--- src/rtl/sounder_frame_gen_if.sv ---
// Control and AXI-Stream sample bus of the channel-sounder frame generator.
// master = generator side, slave = controller / DSP consumer side.
interface sounder_frame_gen_if #(
  parameter int DATA_W = 16
);
  logic              start;
  logic              stop;
  logic [15:0]       frame_count;
  logic [DATA_W-1:0] m_axis_tdata;
  logic              m_axis_tvalid;
  logic              m_axis_tready;
  logic              m_axis_tlast;
  logic              busy;
  logic              run_done;

  modport master (
    input  start, stop, frame_count, m_axis_tready,
    output m_axis_tdata, m_axis_tvalid, m_axis_tlast, busy, run_done
  );

  modport slave (
    output start, stop, frame_count, m_axis_tready,
    input  m_axis_tdata, m_axis_tvalid, m_axis_tlast, busy, run_done
  );
endinterface

--- src/rtl/sounder_frame_gen.sv ---
// Frame source: SEQ_LEN BPSK m-sequence samples then GUARD_LEN zeros, repeated per run.
// 1-cycle start latency; registered outputs hold while tvalid && !tready, no bubbles inside a run.
module sounder_frame_gen #(
  parameter int                       DATA_W    = 16,
  parameter int                       SEQ_LEN   = 32,
  parameter int                       GUARD_LEN = 8,
  parameter int                       LFSR_W    = 7,
  parameter logic [LFSR_W-1:0]        LFSR_TAPS = 7'h60,
  parameter logic [LFSR_W-1:0]        LFSR_SEED = 7'h7F,
  parameter logic signed [DATA_W-1:0] AMP       = 16'sd8192
) (
  input  logic                 aclk,
  input  logic                 areset,
  sounder_frame_gen_if.master  bus
);

  localparam int TOTAL = SEQ_LEN + GUARD_LEN;
  localparam int IDX_W = (TOTAL > 1) ? $clog2(TOTAL) : 1;
  localparam logic [IDX_W-1:0] LAST_IDX = IDX_W'(TOTAL - 1);
  localparam logic [IDX_W-1:0] SEQ_END  = IDX_W'(SEQ_LEN - 1);

  typedef enum logic [1:0] {IDLE, SEQ, GUARD} state_t;

  function automatic logic [LFSR_W-1:0] lfsr_step(input logic [LFSR_W-1:0] l);
    return {l[LFSR_W-2:0], ^(l & LFSR_TAPS)};
  endfunction

  function automatic logic [DATA_W-1:0] bpsk(input logic [LFSR_W-1:0] l);
    return l[LFSR_W-1] ? AMP : -AMP;
  endfunction

  state_t              r_state;
  logic [IDX_W-1:0]    r_idx;
  logic [LFSR_W-1:0]   r_lfsr;
  logic [15:0]         r_frames_sent;
  logic [15:0]         r_frame_count;
  logic                r_stop;
  logic [DATA_W-1:0]   r_tdata;
  logic                r_tvalid;
  logic                r_tlast;
  logic                r_busy;
  logic                r_run_done;

  logic                w_xfer;
  logic                w_last;
  logic [IDX_W-1:0]    w_idx_nxt;
  logic [LFSR_W-1:0]   w_lfsr_nxt;
  logic                w_in_seq_nxt;
  logic [15:0]         w_frames_nxt;
  logic                w_run_end;

  // r_idx/r_lfsr describe the beat currently presented; the next beat is prepared on transfer.
  assign w_xfer       = r_tvalid & bus.m_axis_tready;
  assign w_last       = (r_idx == LAST_IDX);
  assign w_idx_nxt    = r_idx + IDX_W'(1);
  assign w_lfsr_nxt   = (r_state == SEQ) ? lfsr_step(r_lfsr) : r_lfsr;
  assign w_in_seq_nxt = (r_idx < SEQ_END);
  assign w_frames_nxt = r_frames_sent + 16'd1;
  assign w_run_end    = r_stop | bus.stop |
                        ((r_frame_count != 16'd0) && (w_frames_nxt == r_frame_count));

  always_ff @(posedge aclk or posedge areset) begin
    if (areset) begin
      r_state       <= IDLE;
      r_idx         <= '0;
      r_lfsr        <= LFSR_SEED;
      r_frames_sent <= '0;
      r_frame_count <= '0;
      r_stop        <= 1'b0;
      r_tdata       <= '0;
      r_tvalid      <= 1'b0;
      r_tlast       <= 1'b0;
      r_busy        <= 1'b0;
      r_run_done    <= 1'b0;
    end else begin
      r_run_done <= 1'b0;
      case (r_state)
        IDLE: begin
          r_stop <= 1'b0;
          if (bus.start) begin
            r_state       <= SEQ;
            r_idx         <= '0;
            r_lfsr        <= LFSR_SEED;
            r_frames_sent <= '0;
            r_frame_count <= bus.frame_count;
            r_tdata       <= bpsk(LFSR_SEED);
            r_tvalid      <= 1'b1;
            r_tlast       <= (LAST_IDX == '0);
            r_busy        <= 1'b1;
          end
        end
        SEQ, GUARD: begin
          if (bus.stop) r_stop <= 1'b1;
          if (w_xfer) begin
            if (!w_last) begin
              r_idx   <= w_idx_nxt;
              r_lfsr  <= w_lfsr_nxt;
              r_tlast <= (w_idx_nxt == LAST_IDX);
              if (w_in_seq_nxt) begin
                r_state <= SEQ;
                r_tdata <= bpsk(w_lfsr_nxt);
              end else begin
                r_state <= GUARD;
                r_tdata <= '0;
              end
            end else begin
              r_frames_sent <= w_frames_nxt;
              r_idx         <= '0;
              r_lfsr        <= LFSR_SEED;
              if (w_run_end) begin
                r_state    <= IDLE;
                r_tdata    <= '0;
                r_tvalid   <= 1'b0;
                r_tlast    <= 1'b0;
                r_busy     <= 1'b0;
                r_run_done <= 1'b1;
                r_stop     <= 1'b0;
              end else begin
                // Next frame starts on the very next cycle so there is no bubble.
                r_state <= SEQ;
                r_tdata <= bpsk(LFSR_SEED);
                r_tlast <= (LAST_IDX == '0);
              end
            end
          end
        end
        default: r_state <= IDLE;
      endcase
    end
  end

  assign bus.m_axis_tdata  = r_tdata;
  assign bus.m_axis_tvalid = r_tvalid;
  assign bus.m_axis_tlast  = r_tlast;
  assign bus.busy          = r_busy;
  assign bus.run_done      = r_run_done;

endmodule

--- src/flat_wrapper.sv ---
// flat-port wrapper written by rule: the top's interface ports become plain ports
module sounder_frame_gen_flat 
#(
  parameter int                       DATA_W    = 16,
  parameter int                       SEQ_LEN   = 32,
  parameter int                       GUARD_LEN = 8,
  parameter int                       LFSR_W    = 7,
  parameter logic [LFSR_W-1:0]        LFSR_TAPS = 7'h60,
  parameter logic [LFSR_W-1:0]        LFSR_SEED = 7'h7F,
  parameter logic signed [DATA_W-1:0] AMP       = 16'sd8192
)
  (aclk, areset, bus_start, bus_stop, bus_frame_count, bus_m_axis_tready, bus_m_axis_tdata, bus_m_axis_tvalid, bus_m_axis_tlast, bus_busy, bus_run_done);
  sounder_frame_gen_if #(.DATA_W(DATA_W)) bus_i ();
  input  logic aclk;
  input  logic areset;
  input wire logic [$bits(bus_i.start)-1:0] bus_start;
  input wire logic [$bits(bus_i.stop)-1:0] bus_stop;
  input wire logic [$bits(bus_i.frame_count)-1:0] bus_frame_count;
  input wire logic [$bits(bus_i.m_axis_tready)-1:0] bus_m_axis_tready;
  output wire logic [$bits(bus_i.m_axis_tdata)-1:0] bus_m_axis_tdata;
  output wire logic [$bits(bus_i.m_axis_tvalid)-1:0] bus_m_axis_tvalid;
  output wire logic [$bits(bus_i.m_axis_tlast)-1:0] bus_m_axis_tlast;
  output wire logic [$bits(bus_i.busy)-1:0] bus_busy;
  output wire logic [$bits(bus_i.run_done)-1:0] bus_run_done;
  assign bus_i.start = bus_start;
  assign bus_i.stop = bus_stop;
  assign bus_i.frame_count = bus_frame_count;
  assign bus_i.m_axis_tready = bus_m_axis_tready;
  assign bus_m_axis_tdata = bus_i.m_axis_tdata;
  assign bus_m_axis_tvalid = bus_i.m_axis_tvalid;
  assign bus_m_axis_tlast = bus_i.m_axis_tlast;
  assign bus_busy = bus_i.busy;
  assign bus_run_done = bus_i.run_done;
  sounder_frame_gen #(.DATA_W(DATA_W), .SEQ_LEN(SEQ_LEN), .GUARD_LEN(GUARD_LEN), .LFSR_W(LFSR_W), .LFSR_TAPS(LFSR_TAPS), .LFSR_SEED(LFSR_SEED), .AMP(AMP)) u_core (.aclk(aclk), .areset(areset), .bus(bus_i));
endmodule
--- config.mk ---
export PLATFORM = ihp-sg13g2
export DESIGN_NAME = sounder_frame_gen_flat
export DESIGN_NICKNAME = d
export VERILOG_FILES = /design/src/rtl/sounder_frame_gen_if.sv /design/src/rtl/sounder_frame_gen.sv /design/src/flat_wrapper.sv
export SDC_FILE = /design/constraint.sdc
export NUM_CORES = 1
export LEC_CHECK = 0
export BUFFER_PORTS_ARGS = -buffer_cell sg13g2_buf_2
export CORE_MARGIN = 22
export CORE_UTILIZATION = 50
export DETAILED_ROUTE_END_ITERATION = 8
export PLACE_DENSITY_LB_ADDON = 0.05
export SLEW_MARGIN = 40
export SYNTH_ARGS = -nofsm -noshare
export SYNTH_HDL_FRONTEND = slang
export SYNTH_SLANG_ARGS = --single-unit
--- constraint.sdc ---
create_clock -name aclk -period 1.9 [get_ports aclk]
set_input_delay 0 -clock aclk [delete_from_list [all_inputs] [get_ports aclk]]
set_output_delay 0 -clock aclk [all_outputs]
set_load 0.05 [all_outputs]
* Word level (Yosys, flattened, before mapping)
Cells that the tools add are included.
Operators by class: $add $sub $neg 2, order comparisons 1, equal/unequal tests 10, mux-type cells 44, bitwise logic cells 3, reductions and logical operators 12
Operators by type and width (count):
- 16-bit two-way mux | 8
- 16-bit one-hot mux with 2 select lines | 2
- 7-bit two-way mux | 4
- 6-bit two-way mux | 3
- 16-bit by 1-bit adder with 16-bit output, second input constant | 1
- 16-bit equality test | 1
- 1-bit two-way mux | 16
- 16-bit nonzero test | 1
- 14-bit two-way mux | 1
- 7-bit one-hot mux with 2 select lines | 1
- 6-bit equality test, second input constant | 2
- 6-bit one-hot mux with 2 select lines | 1
- 2-bit two-way mux | 4
- 4-bit AND reduction | 2
- 7-bit XOR reduction | 1
- 6-bit by 1-bit adder with 6-bit output, second input constant | 1
- 6-bit by 5-bit less-than comparator with 1-bit output, second input constant | 1
- 2-bit by 1-bit inequality test with 1-bit output, second input constant | 3
- 1-bit one-hot mux with 2 select lines | 3
- 5-bit AND reduction | 1
- 2-bit one-hot mux with 2 select lines | 1
- 2-bit AND reduction | 2
- 3-bit by 1-bit inequality test with 1-bit output, second input constant | 1
- 3-bit AND reduction | 1
- other kinds (9) | 10
Storage, ports and cells: register bits after elaboration 67, bits of input ports 21, output and inout port bits 20, logic and storage cells 83

* Longest topological paths before layout
Gate-level depths: netlist of run 1.
depth after elaboration 8, mapped depth 10, gate-level depth less buffers 8

* Worst setup path after synthesis of run 1
OpenSTA, ideal clock, no wires.
path type flip-flop to flip-flop, start register u_core.r_frames_sent[4], end register u_core.r_tvalid (netlist: u_core.bus.m_axis_tvalid), library setup time 0.120 ns, data arrival time 1.473 ns, data required time 1.780 ns, setup slack 0.307 ns, stages on the path, launching flop included 9, path buffers 0, clock period less this slack 1.593 ns, cell sequence dfrbpq_1 -> nand4_1 -> nor3_2 -> mux2_1 -> a22oi_1 -> and4_1 -> a21oi_2 -> a21o_1 -> a21o_1
Between the ends: cells in the longest elaborated chain, start to end 6
Ends and longest elaborated chain:
- start: declaration | RTL line sounder_frame_gen.sv:35 | logic [15:0] r_frames_sent;
- start signal: assignment | RTL line sounder_frame_gen.sv:107 | r_frames_sent <= w_frames_nxt;
- 16-bit by 1-bit adder with 16-bit output | RTL line sounder_frame_gen.sv:58 | assign w_frames_nxt = r_frames_sent + 16'd1;
- 16-bit equality test | RTL line sounder_frame_gen.sv:60 | ((r_frame_count != 16'd0) && (w_frames_nxt == r_frame_count));
- 1-bit logical AND | RTL line sounder_frame_gen.sv:60
- 1-bit OR | RTL line sounder_frame_gen.sv:59 | assign w_run_end = r_stop | bus.stop |
- 2-bit by 1-bit inequality test with 1-bit output (no line)
- 5-bit AND reduction (no line)
- end signal: assignment | RTL line sounder_frame_gen.sv:71 | r_tvalid <= 1'b0;
- end signal: assignment | RTL line sounder_frame_gen.sv:87 | r_tvalid <= 1'b1;
- end signal: assignment | RTL line sounder_frame_gen.sv:113 | r_tvalid <= 1'b0;
- end: declaration | RTL line sounder_frame_gen.sv:39 | logic r_tvalid;
Every way passes these cells. A chain may end at the register's enable or synchronous reset.

* Worst setup path after layout of run 1
start register u_core.r_frames_sent[2], end register u_core.r_tvalid (netlist: u_core.bus.m_axis_tvalid)
Same word-level chain as after synthesis.

==> results by group, run 1 <==
Die
  – Die height: ~150 um
  – Die Span X: 149 um
  – Tapcells: 0
  – # rows: 27
  – IO Count: between 40 and 50
  – Die ar.: between 20000 and 25000 um^2
  – Initial Util: roughly 52%
  – Core footprint: 10700 um^2

Outcome
  – Status: completed

Clock tree
  – Worst skew pair latency: between 200 and 250 ps
  – Clock transition at path regs: 50 ps
  – CTS tree: done
  – H-tree Lvls: 3
  – Max clock buf depth: 2
  – Clock Sinks: 53
  – Clk root buf: buf_4
  – Post-CTS Setup Bufs: 0
  – Clock buffer count from CTS: 9

Drt
  – Wire per inst: ~24 um
  – Iteration-0 DRC count of the detailed router: roughly 120
  – Post-DR vias/cell: between 6 and 7
  – DR vias: approximately 2.5k
  – Post-route ant nets: 0
  – Drt total wl: approximately 9700 um
  – DRC: 0
  – First drt pass iteration count: 4

Logic synthesis
  – Sequential share of the synthesized area: 47.1%
  – Cells after synthesis: around 350
  – Synthesized area: 5510 um^2
  – Post-synth top area share: between 40% and 50%
  – Syn Area/Cell: ~16 um^2
  – Area contributors post-synth: dfrbpq_1 (47%), o21ai_1 (6.6%), mux2_1 (4.9%)
  – Area leader, netlist: dfrbpq_1
  – Synth warn: 1
  – Post-synth cell types: 33
  – Number of synthesized register bits: 53

Timing
  – RSZ-0062 raised after global routing: no
  – Max-slew violations: 0
  – Crit path time final: around 1700 ps
  – Final setup vio count: 0
  – Setup TNS Final: 0 ps
  – Measured slew at the worst slew-check pin: ~410 ps
  – Max-fanout violation count: 0
  – Fin. Hold Viols: 0
  – Final period util: 91.9%
  – Clock Skew: around 8.5 ps
  – Max Fclk: 573 MHz
  – Max_slew headroom: about 84%

Finish
  – Fill cell count: between 500 and 600
  – Area delta synth->final: 12.8%
  – Post-route cell area: 6210 um^2
  – # diodes: 0
  – Nets: around 430
  – Multi-input logic area: ~2600 um^2
  – Fraction of layout cells with a size suffix above 1: around 11%
  – Reg area: about 2600 um^2

Global routing
  – First-pass GRT wire length: 15900 um
  – Pin count of the biggest net entering global routing: 9
  – Final global-route overflow total: 0
  – All-Layer GR Usage: roughly 6.3%
  – Vias in the first global route: approximately 2.6k
  – Initial antenna violation count: 0

Critical path
  – Top delay family on crit path: simple AND/OR/NAND/NOR gates
  – CP Launch Type: register
  – Critical Path Fanout Max: 8
  – Most frequent CP cell: a21o_1
  – Critical Setup Path Class: register to register
  – Reg2Reg Setup Slack: around 150 ps
  – Worst reg2reg path depth: 8
  – Slowest CP cell: nand3_1
  – Worst r2r dst: u_core.bus.m_axis_tvalid$_DFFE_PP0P_
  – Cells along the critical path: nand3_1, nor3_2, mux2_1, a22oi_1, and4_1, a21oi_2, a21o_1, a21o_1
  – Req. time, crit path: 2030 ps
  – Crit-path max cell delay: a little over 300 ps
  – WP data arrival: 1880 ps
  – Setup crit start: u_core.r_frames_sent[2]$_DFFE_PP0P_
  – Buf+Inv Stages, Crit Path: 0
  – Reg2reg start: u_core.r_frames_sent[2]$_DFFE_PP0P_
  – Crit end category: register

Place
  – PortBufs: 27
  – Dpl hpwl: between 7000 and 8000 um
  – DP Area: 5790 um^2
  – Routability cong.: ~0.50

Hold path
  – Worst hold stages: 5
  – Hold Path Sink: u_core.r_state[0]$_DFFE_PP0P_
  – Hold Crit Start: bus_start
  – Hold WC Path Type: input pin to register

Power and ir drop
  – Peak supply drop: between 7 and 8 mV
  – Leak: around 310 nW
  – Final Power: 0.00357 W
  – Power density cells: approximately 570 nW/um^2

Job
  – Max-cap violations: 0
==> routing by layer <==
layer | track usage [%] | wire length (um) | vias to the layer above
Metal1 | - | - | 1354
Metal5 | 0 | 0 | -
Metal3 | 10.0 | 4470 | 43
Metal2 | 15.9 | 5030 | 1136
Metal4 | 0 | 231 | 0
==> how the worst max path moves through the flow <==
stage	cells after the start	slack, ps	end
final	8	150	u_core.bus.m_axis_tvalid$_DFFE_PP0P_
after global routing	8	20	u_core.bus.m_axis_tdata[13]$_DFFE_PP0P_
after CTS	8	160	u_core.bus.m_axis_tvalid$_DFFE_PP0P_
after detailed placement	8	170	u_core.bus.m_axis_tvalid$_DFFE_PP0P_
after global placement	8	230	u_core.bus.m_axis_tvalid$_DFFE_PP0P_
after floorplan	8	310	u_core.bus.m_axis_tvalid$_DFFE_PP0P_
==> cells in the final DEF, fill, tap and decap left out, types with 5 or more instances in the layout <==
cell type      count
buf_4             10
nand3_1           13
tielo             13
nand4_1            7
buf_1             20
a21oi_1           10
o21ai_1           40
and2_1             8
buf_2             30
mux2_1            15
nor2_1            28
dlygate4sd3_1     17
nor4_1             5
dfrbpq_1          53
nand2b_1           7
a21o_1             8
inv_1             24
nand2_1           30
or2_1              6
xor2_1            13
nor3_1            13
xnor2_1            6
a22oi_1           13
==> repair_timing <==
| item | in CTS | in global routing |
|---|---|---|
| endpoints found under the hold margin | 17 | 0 |
| hold buffers | 17 | 0 |
| resized for setup | 0 | 0 |
| setup endpoints to repair | 0 | 0 |
==> state kept, by name, summed over array words and instances, names as in the netlist, 2 cells and up <==
signal,cells
u_core.r_frame_count,16
u_core.r_state,2
u_core.r_lfsr,7
u_core.bus.m_axis_tdata,2
u_core.r_frames_sent,16
u_core.r_idx,6
==> stage by stage <==
step,hold WS [ps],std cells,setup slack (ps),utilization (%)
2_1_floorplan,95.6,361,307,-
3_3_place_gp,160,384,227,54.2
3_5_place_dp,163,384,168,54.2
4_1_cts,37.8,413,159,58.2
5_1_grt,51.0,413,20.7,58.2
6_report,50.7,413,154,58.2
==> logic make-up (layout without fill, tap and decap cells) <==
| group | count (synthesis) | after routing | synth area share, % |
|---|---|---|---|
| other | 1 | 13 | 0.132 |
| AND/OR/NAND/NOR | 136 | 136 | 22.4 |
| flip-flops | 53 | 53 | 47.1 |
| XOR/XNOR | 19 | 19 | 5.01 |
| buffers and inverters | 49 | 101 | 6.42 |
| AO/OA/AOI/OAI | 76 | 76 | 14.0 |
| multiplexers | 15 | 15 | 4.94 |
==> synthesized netlist by cell type (all sizes together) <==
library cell   n
nand3         13
inv           21
a21o           8
nand3b         4
a22oi         13
buf           28
and2           8
nor2b          3
nand4          7
and3           4
mux2          15
a21oi         11
nand2b         7
nor3          14
nor2          29
or3            1
or2            6
o21ai         40
dfrbpq        53
nand2         30
xor2          13
tielo          1
or4            1
nor4           7
a221oi         4
and4           2
xnor2          6
==> worst reg2reg max path, stage by stage, from the launching register on <==
cell and delay, ps:
dfrbpq_1 260, nand3_1 310, nor3_2 270, mux2_1 220, a22oi_1 90, and4_1 180
a21oi_2 70, a21o_1 120, a21o_1 110
==> final cells by class <==
type / count / area share [%]
flip-flops and latches: 53 / 41.8
multi-input cells: 246 / 41.1
repair buffers: 68 / 11.4
clock buffers: 9 / 2.10
inverters: 21 / 1.84
tie cells: 13 / 1.52
clock inverters: 3 / 0.263
==> where the power goes <==
part	total [W]	switching (W)	internal [W]
clock network	0.000417	0.000237	0.000179
registers	0.00220	0.000226	0.00198
logic	0.000949	0.000514	0.000435
No activity file was read; power rests on OpenSTA's default activity.
==> run 2: changes to the inputs <==
Settings changed: RECOVER_POWER from default to 100.
Clock period 1.9 ns to 1.4 ns, I/O delays scaled along.
==> results by group, run 2 (same netlist as run 1, synthesis figures left out) <==
Place
  – Routability cong.: 0.512
  – PortBufs: 27
  – DP Area: ~6300 um^2
  – Dpl hpwl: roughly 8400 um

Finish
  – Leading cell type in the layout, fill and taps excluded: buf_1
  – Post-route cell area: between 6000 and 7000 um^2
  – Area delta synth->final: 23.0%
  – # diodes: 0
  – Nets: 495
  – Fraction of layout cells with a size suffix above 1: between 10% and 20%
  – Largest regs: u_core.r_frame_count x16, u_core.r_frames_sent x16, u_core.r_lfsr x7
  – Most frequent cells in the layout: buf_1 (77), dfrbpq_1 (49), o21ai_1 (40)

Outcome
  – Status: finished, violations left
  – Failing checks: setup timing

Timing
  – Max_slew headroom: about nine tenths
  – Final setup vio count: 4
  – Fin. Hold Viols: 0
  – Final period util: 109%
  – Clock Skew: approximately 6.6 ps
  – Hold_ws: slightly below 60 ps
  – Max-fanout violation count: 0
  – Measured slew at the worst slew-check pin: between 200 and 250 ps
  – RSZ-0062 raised after global routing: yes
  – Max-slew violations: 0
  – Crit path time final: about 1500 ps
  – Max Fclk: between 600 and 700 MHz
  – Worst setup margin: -125 ps

Die
  – Initial Util: 51.6%
  – IO Count: between 40 and 50
  – Die height: around 150 um
  – Tapcells: 0
  – Die ar.: 22200 um^2
  – # rows: 27
  – Core footprint: about 11000 um^2
  – Die Span X: about 150 um

Hold path
  – Hold Crit Start: bus_start
  – Worst hold stages: 5
  – Hold WC Path Type: input pin to register
  – Hold Path Sink: u_core.r_state[0]$_DFFE_PP0P_

Drt
  – Iteration-0 DRC count of the detailed router: roughly 140
  – Wire per inst: around 23 um
  – DRT Metal2 WL: around 5800 um
  – DRC: 0
  – Post-DR vias/cell: slightly below 6
  – DR WL Metal3: ~4800 um
  – Wire length on Metal4: about 300 um
  – First drt pass iteration count: 4
  – DR vias: between 2k and 3k
  – Drt total wl: 10900 um
  – Post-route ant nets: 0

Critical path
  – Critical Path Fanout Max: 3
  – Req. time, crit path: 1520 ps
  – CP Launch Type: register
  – WP data arrival: around 1700 ps
  – Crit end category: register
  – Worst reg2reg path depth: 9
  – Setup crit start: u_core.r_frames_sent[7]$_DFFE_PP0P_
  – Reg2reg start: u_core.r_frames_sent[7]$_DFFE_PP0P_
  – Worst r2r dst: u_core.bus.m_axis_tvalid$_DFFE_PP0P_
  – Reg2Reg Setup Slack: -130 ps
  – Critical Setup Path Class: register to register

Power and ir drop
  – Power density cells: 735 nW/um^2
  – Peak supply drop: around 8.0 mV
  – Leak: ~280 nW

Clock tree
  – Max clock buf depth: 2
  – Worst skew pair latency: approximately 230 ps
  – Clock Sinks: 53
  – Clk root buf: buf_4
  – H-tree Lvls: 3
  – Clock buffer count from CTS: 9
  – CTS tree: done
  – Clock transition at path regs: 50 ps

Job
  – Max-cap violations: 0

Global routing
  – All-Layer GR Usage: under 10%
  – Final global-route overflow total: 0
  – Initial antenna violation count: 0
  – First-pass GRT wire length: ~18000 um
  – Pin count of the biggest net entering global routing: 9
  – Vias in the first global route: 2856
==> run 2: layout make-up <==
type	count	area, um^2
tie cells	13	94.3
clock buffers	9	131
inverters	21	114
clock inverters	3	16.3
repair buffers	130	1230
fillers	556	3910
flip-flops and latches	53	2600
multi-input cells	246	2580
==> run 2: what timing repair did <==
action / CTS / global route
gates resized for setup: 7 / 9
pin swaps: 2 / 9
setup buffers: 9 / 4
endpoints found under the hold margin: 17 / 0
hold buffers: 17 / 0
endpoints found under the setup margin: 4 / 31
==> run 2: worst max path at each step <==
stage / end / cells after the start / slack, ps
floorplan: u_core.bus.m_axis_tvalid$_DFFE_PP0P_ / 9 / -170
global placement: u_core.bus.m_axis_tvalid$_DFFE_PP0P_ / 9 / -50
detailed placement: u_core.bus.m_axis_tvalid$_DFFE_PP0P_ / 9 / -90
CTS: u_core.bus.m_axis_tvalid$_DFFE_PP0P_ / 9 / -90
global route: u_core.bus.m_axis_tvalid$_DFFE_PP0P_ / 9 / -210
finish: u_core.bus.m_axis_tvalid$_DFFE_PP0P_ / 9 / -130
==> run 2: worst max-delay path, stage by stage, from the launching register on <==
cell      delay, ps
dfrbpq_2        200
nand4_1         150
buf_1           110
nor3_2          140
mux2_1          190
a22oi_1         110
and4_2          220
a21oi_2          60
a21o_1          110
a21o_1          110
==> run 2: report_power, final <==
part | total, W | switching (W) | internal (W)
clock network | 0.000573 | 0.000328 | 0.000244
logic | 0.00146 | 0.000808 | 0.000653
registers | 0.00294 | 0.000260 | 0.00268
==> run 2: routing by layer <==
metal | GRT usage [%] | part of all wire [%]
Metal5 | 0 | 0
Metal4 | 0.253 | 2.7
Metal3 | 10.7 | 44
Metal2 | 18.0 | 53
==> run 2: stage by stage <==
| step | utilization (%) | power (W) | cells | setup slack, ps | setup TNS [ps] |
|---|---|---|---|---|---|
| final | 63.4 | 0.00498 | 475 | -125 | -271 |
| after global routing | 63.4 | 0.00524 | 475 | -212 | -1670 |
| after CTS | 63.4 | 0.00501 | 475 | -88.1 | -167 |
| after detailed placement | 58.6 | 0.00440 | 437 | -85.6 | -213 |
| after global placement | 58.6 | 0.00436 | 437 | -49.6 | -131 |
| after floorplan | - | 0.00395 | 361 | -172 | -454 |
==> run 3: changes to the inputs <==
Settings changed: CORE_MARGIN 22 to 25, CORE_UTILIZATION 50 to 53, GPL_ROUTABILITY_DRIVEN from default to 0.
==> results by group, run 3 (same netlist as run 1, synthesis figures left out) <==
Die
  – IO Count: 41
  – Die height: 152 um
  – Die Span X: approximately 150 um
  – Tapcells: 0
  – Die ar.: roughly 23000 um^2
  – Initial Util: about 55%
  – # rows: 26
  – Core footprint: ~10000 um^2

Power and ir drop
  – Power density cells: approximately 740 nW/um^2
  – Comb pwr share: 29.5%
  – Peak supply drop: between 8 and 9 mV
  – Switching Power: 0.00140 W
  – Final Power: around 0.0050 W
  – Leak: between 200 and 250 nW
  – Sw Ratio: roughly 28%
  – Clock power frac: between 10 and 15%
  – Internal Power: roughly 0.0036 W
  – Seq pwr share: approximately three fifths

Global routing
  – Initial antenna violation count: 0
  – Metal4 GRT Util: 0.232%
  – First-pass GRT wire length: roughly 18000 um
  – GR Layer Usage Metal3: approximately 10%
  – Vias in the first global route: ~2.8k
  – Pin count of the biggest net entering global routing: 9
  – GR Util Metal2: between 15 and 20%
  – Final global-route overflow total: 0
  – GR peak layer: Metal2
  – All-Layer GR Usage: under 10%

Drt
  – Post-route ant nets: 0
  – DRC: 0
  – First drt pass iteration count: 4
  – Iteration-0 DRC count of the detailed router: approximately 170
  – Wire per inst: ~23 um
  – Post-DR vias/cell: between 5 and 6
  – DR vias: about 2.8k
  – Drt total wl: approximately 11000 um

Critical path
  – CP Launch Type: register
  – Critical Setup Path Class: register to register
  – Req. time, crit path: about 1500 ps
  – Reg2Reg Setup Slack: -110 ps
  – Crit end category: register
  – Critical Path Fanout Max: 6
  – WP data arrival: between 1500 and 2000 ps

Place
  – Dpl hpwl: roughly 8400 um
  – PortBufs: 27
  – Post-Place Cells: ~440
  – Dpl ws: -114 ps

Outcome
  – Status: finished, violations left
  – Failing checks: setup timing

Clock tree
  – Worst skew pair latency: about 240 ps
  – Clk root buf: buf_4
  – Max clock buf depth: 2
  – Clock buffer count from CTS: 9
  – Clock Sinks: 53
  – H-tree Lvls: 3
  – Clock transition at path regs: ~50 ps
  – CTS tree: done

Finish
  – Non-filler cells, final: roughly 470
  – Nets: roughly 490
  – Leading cell type in the layout, fill and taps excluded: buf_1
  – Area delta synth->final: 22.1%
  – # diodes: 0
  – Fill cell count: around 500
  – Most frequent cells in the layout: buf_1 (73), dfrbpq_1 (49), o21ai_1 (40)
  – Fraction of layout cells with a size suffix above 1: 12.9%
  – Largest regs: u_core.r_frame_count x16, u_core.r_frames_sent x16, u_core.r_lfsr x7
  – Reg area: 2600 um^2
  – Multi-input logic area: roughly 2600 um^2

Timing
  – Crit path time final: between 1500 and 2000 ps
  – Max-fanout violation count: 0
  – RSZ-0062 raised after global routing: yes
  – Fin. Hold Viols: 0
  – Worst setup margin: -108 ps
  – Max-slew violations: 0
  – Final setup vio count: 4
  – Final period util: 108%
  – Clock Skew: 7.86 ps
  – Max Fclk: approximately 660 MHz
  – Setup TNS Final: -227 ps
  – Measured slew at the worst slew-check pin: approximately 230 ps
  – Max_slew headroom: about nine tenths

Job
  – Max-cap violations: 0

Hold path
  – Hold WC Path Type: input pin to register
[run 3: per-stage QoR]
stage / util (%) / hold WS (ps) / area, um^2
2_1_floorplan: - / 95.6 / 5600
3_3_place_gp: 63.0 / 160 / 6270
3_5_place_dp: 63.0 / 163 / 6270
4_1_cts: 67.4 / 27.0 / 6700
5_1_grt: 67.6 / 44.1 / 6730
6_report: 67.6 / 40.6 / 6730
[run 3: worst max-delay path: stages, from the launching register on]
cell	delay (ps)
dfrbpq_2	200
nand3_1	110
buf_8	110
nor4_2	210
xnor2_1	140
mux2_1	130
and4_1	200
a21oi_2	80
a21o_1	110
a21o_1	110
[run 3: final timing paths]
check | cells after the start | start | end
max | 9 | u_core.r_frames_sent[0]$_DFFE_PP0P_ | u_core.bus.m_axis_tvalid$_DFFE_PP0P_
min | 5 | bus_start | u_core.r_state[0]$_DFFE_PP0P_
max reg2reg | 9 | u_core.r_frames_sent[0]$_DFFE_PP0P_ | u_core.bus.m_axis_tvalid$_DFFE_PP0P_
min reg2reg | 2 | u_core.r_stop$_DFFE_PP0P_ | u_core.r_stop$_DFFE_PP0P_
max in group asynchronous | 4 | areset | u_core.bus.m_axis_tvalid$_DFFE_PP0P_
min in group asynchronous | 2 | areset | u_core.r_idx[4]$_DFFE_PP0P_
[run 3: final cells by class]
class | instances | area share [%]
clock inverter | 3 | 0.243
multi-input combinational | 246 | 38.3
tie | 13 | 1.40
timing repair buffer | 127 | 17.7
sequential | 53 | 38.7
clock buffer | 9 | 1.94
inverter | 21 | 1.70
[run 3: repair_timing]
action | CTS | global route
endpoints found under the hold margin | 17 | 0
setup buffers | 1 | 3
hold buffers | 17 | 0
setup endpoints to repair | 5 | 27
pin swaps | 1 | 7
resized for setup | 1 | 12
[run 3: routing by layer]
layer	share of wire, %	vias to the layer above	wire, um
Metal1	-	1481	-
Metal2	53	1229	5750
Metal3	44	64	4850
Metal4	2.8	0	310
Metal5	0	-	0
[run 3: power by group through the flow]
stage / logic (W) / registers, W / clock network (W)
finish: 0.00147 / 0.00294 / 0.000571
global route: 0.00165 / 0.00299 / 0.000640
CTS: 0.00148 / 0.00294 / 0.000585
detailed placement: 0.00144 / 0.00297 / 0
global placement: 0.00142 / 0.00296 / 0
floorplan: 0.000964 / 0.00298 / 0
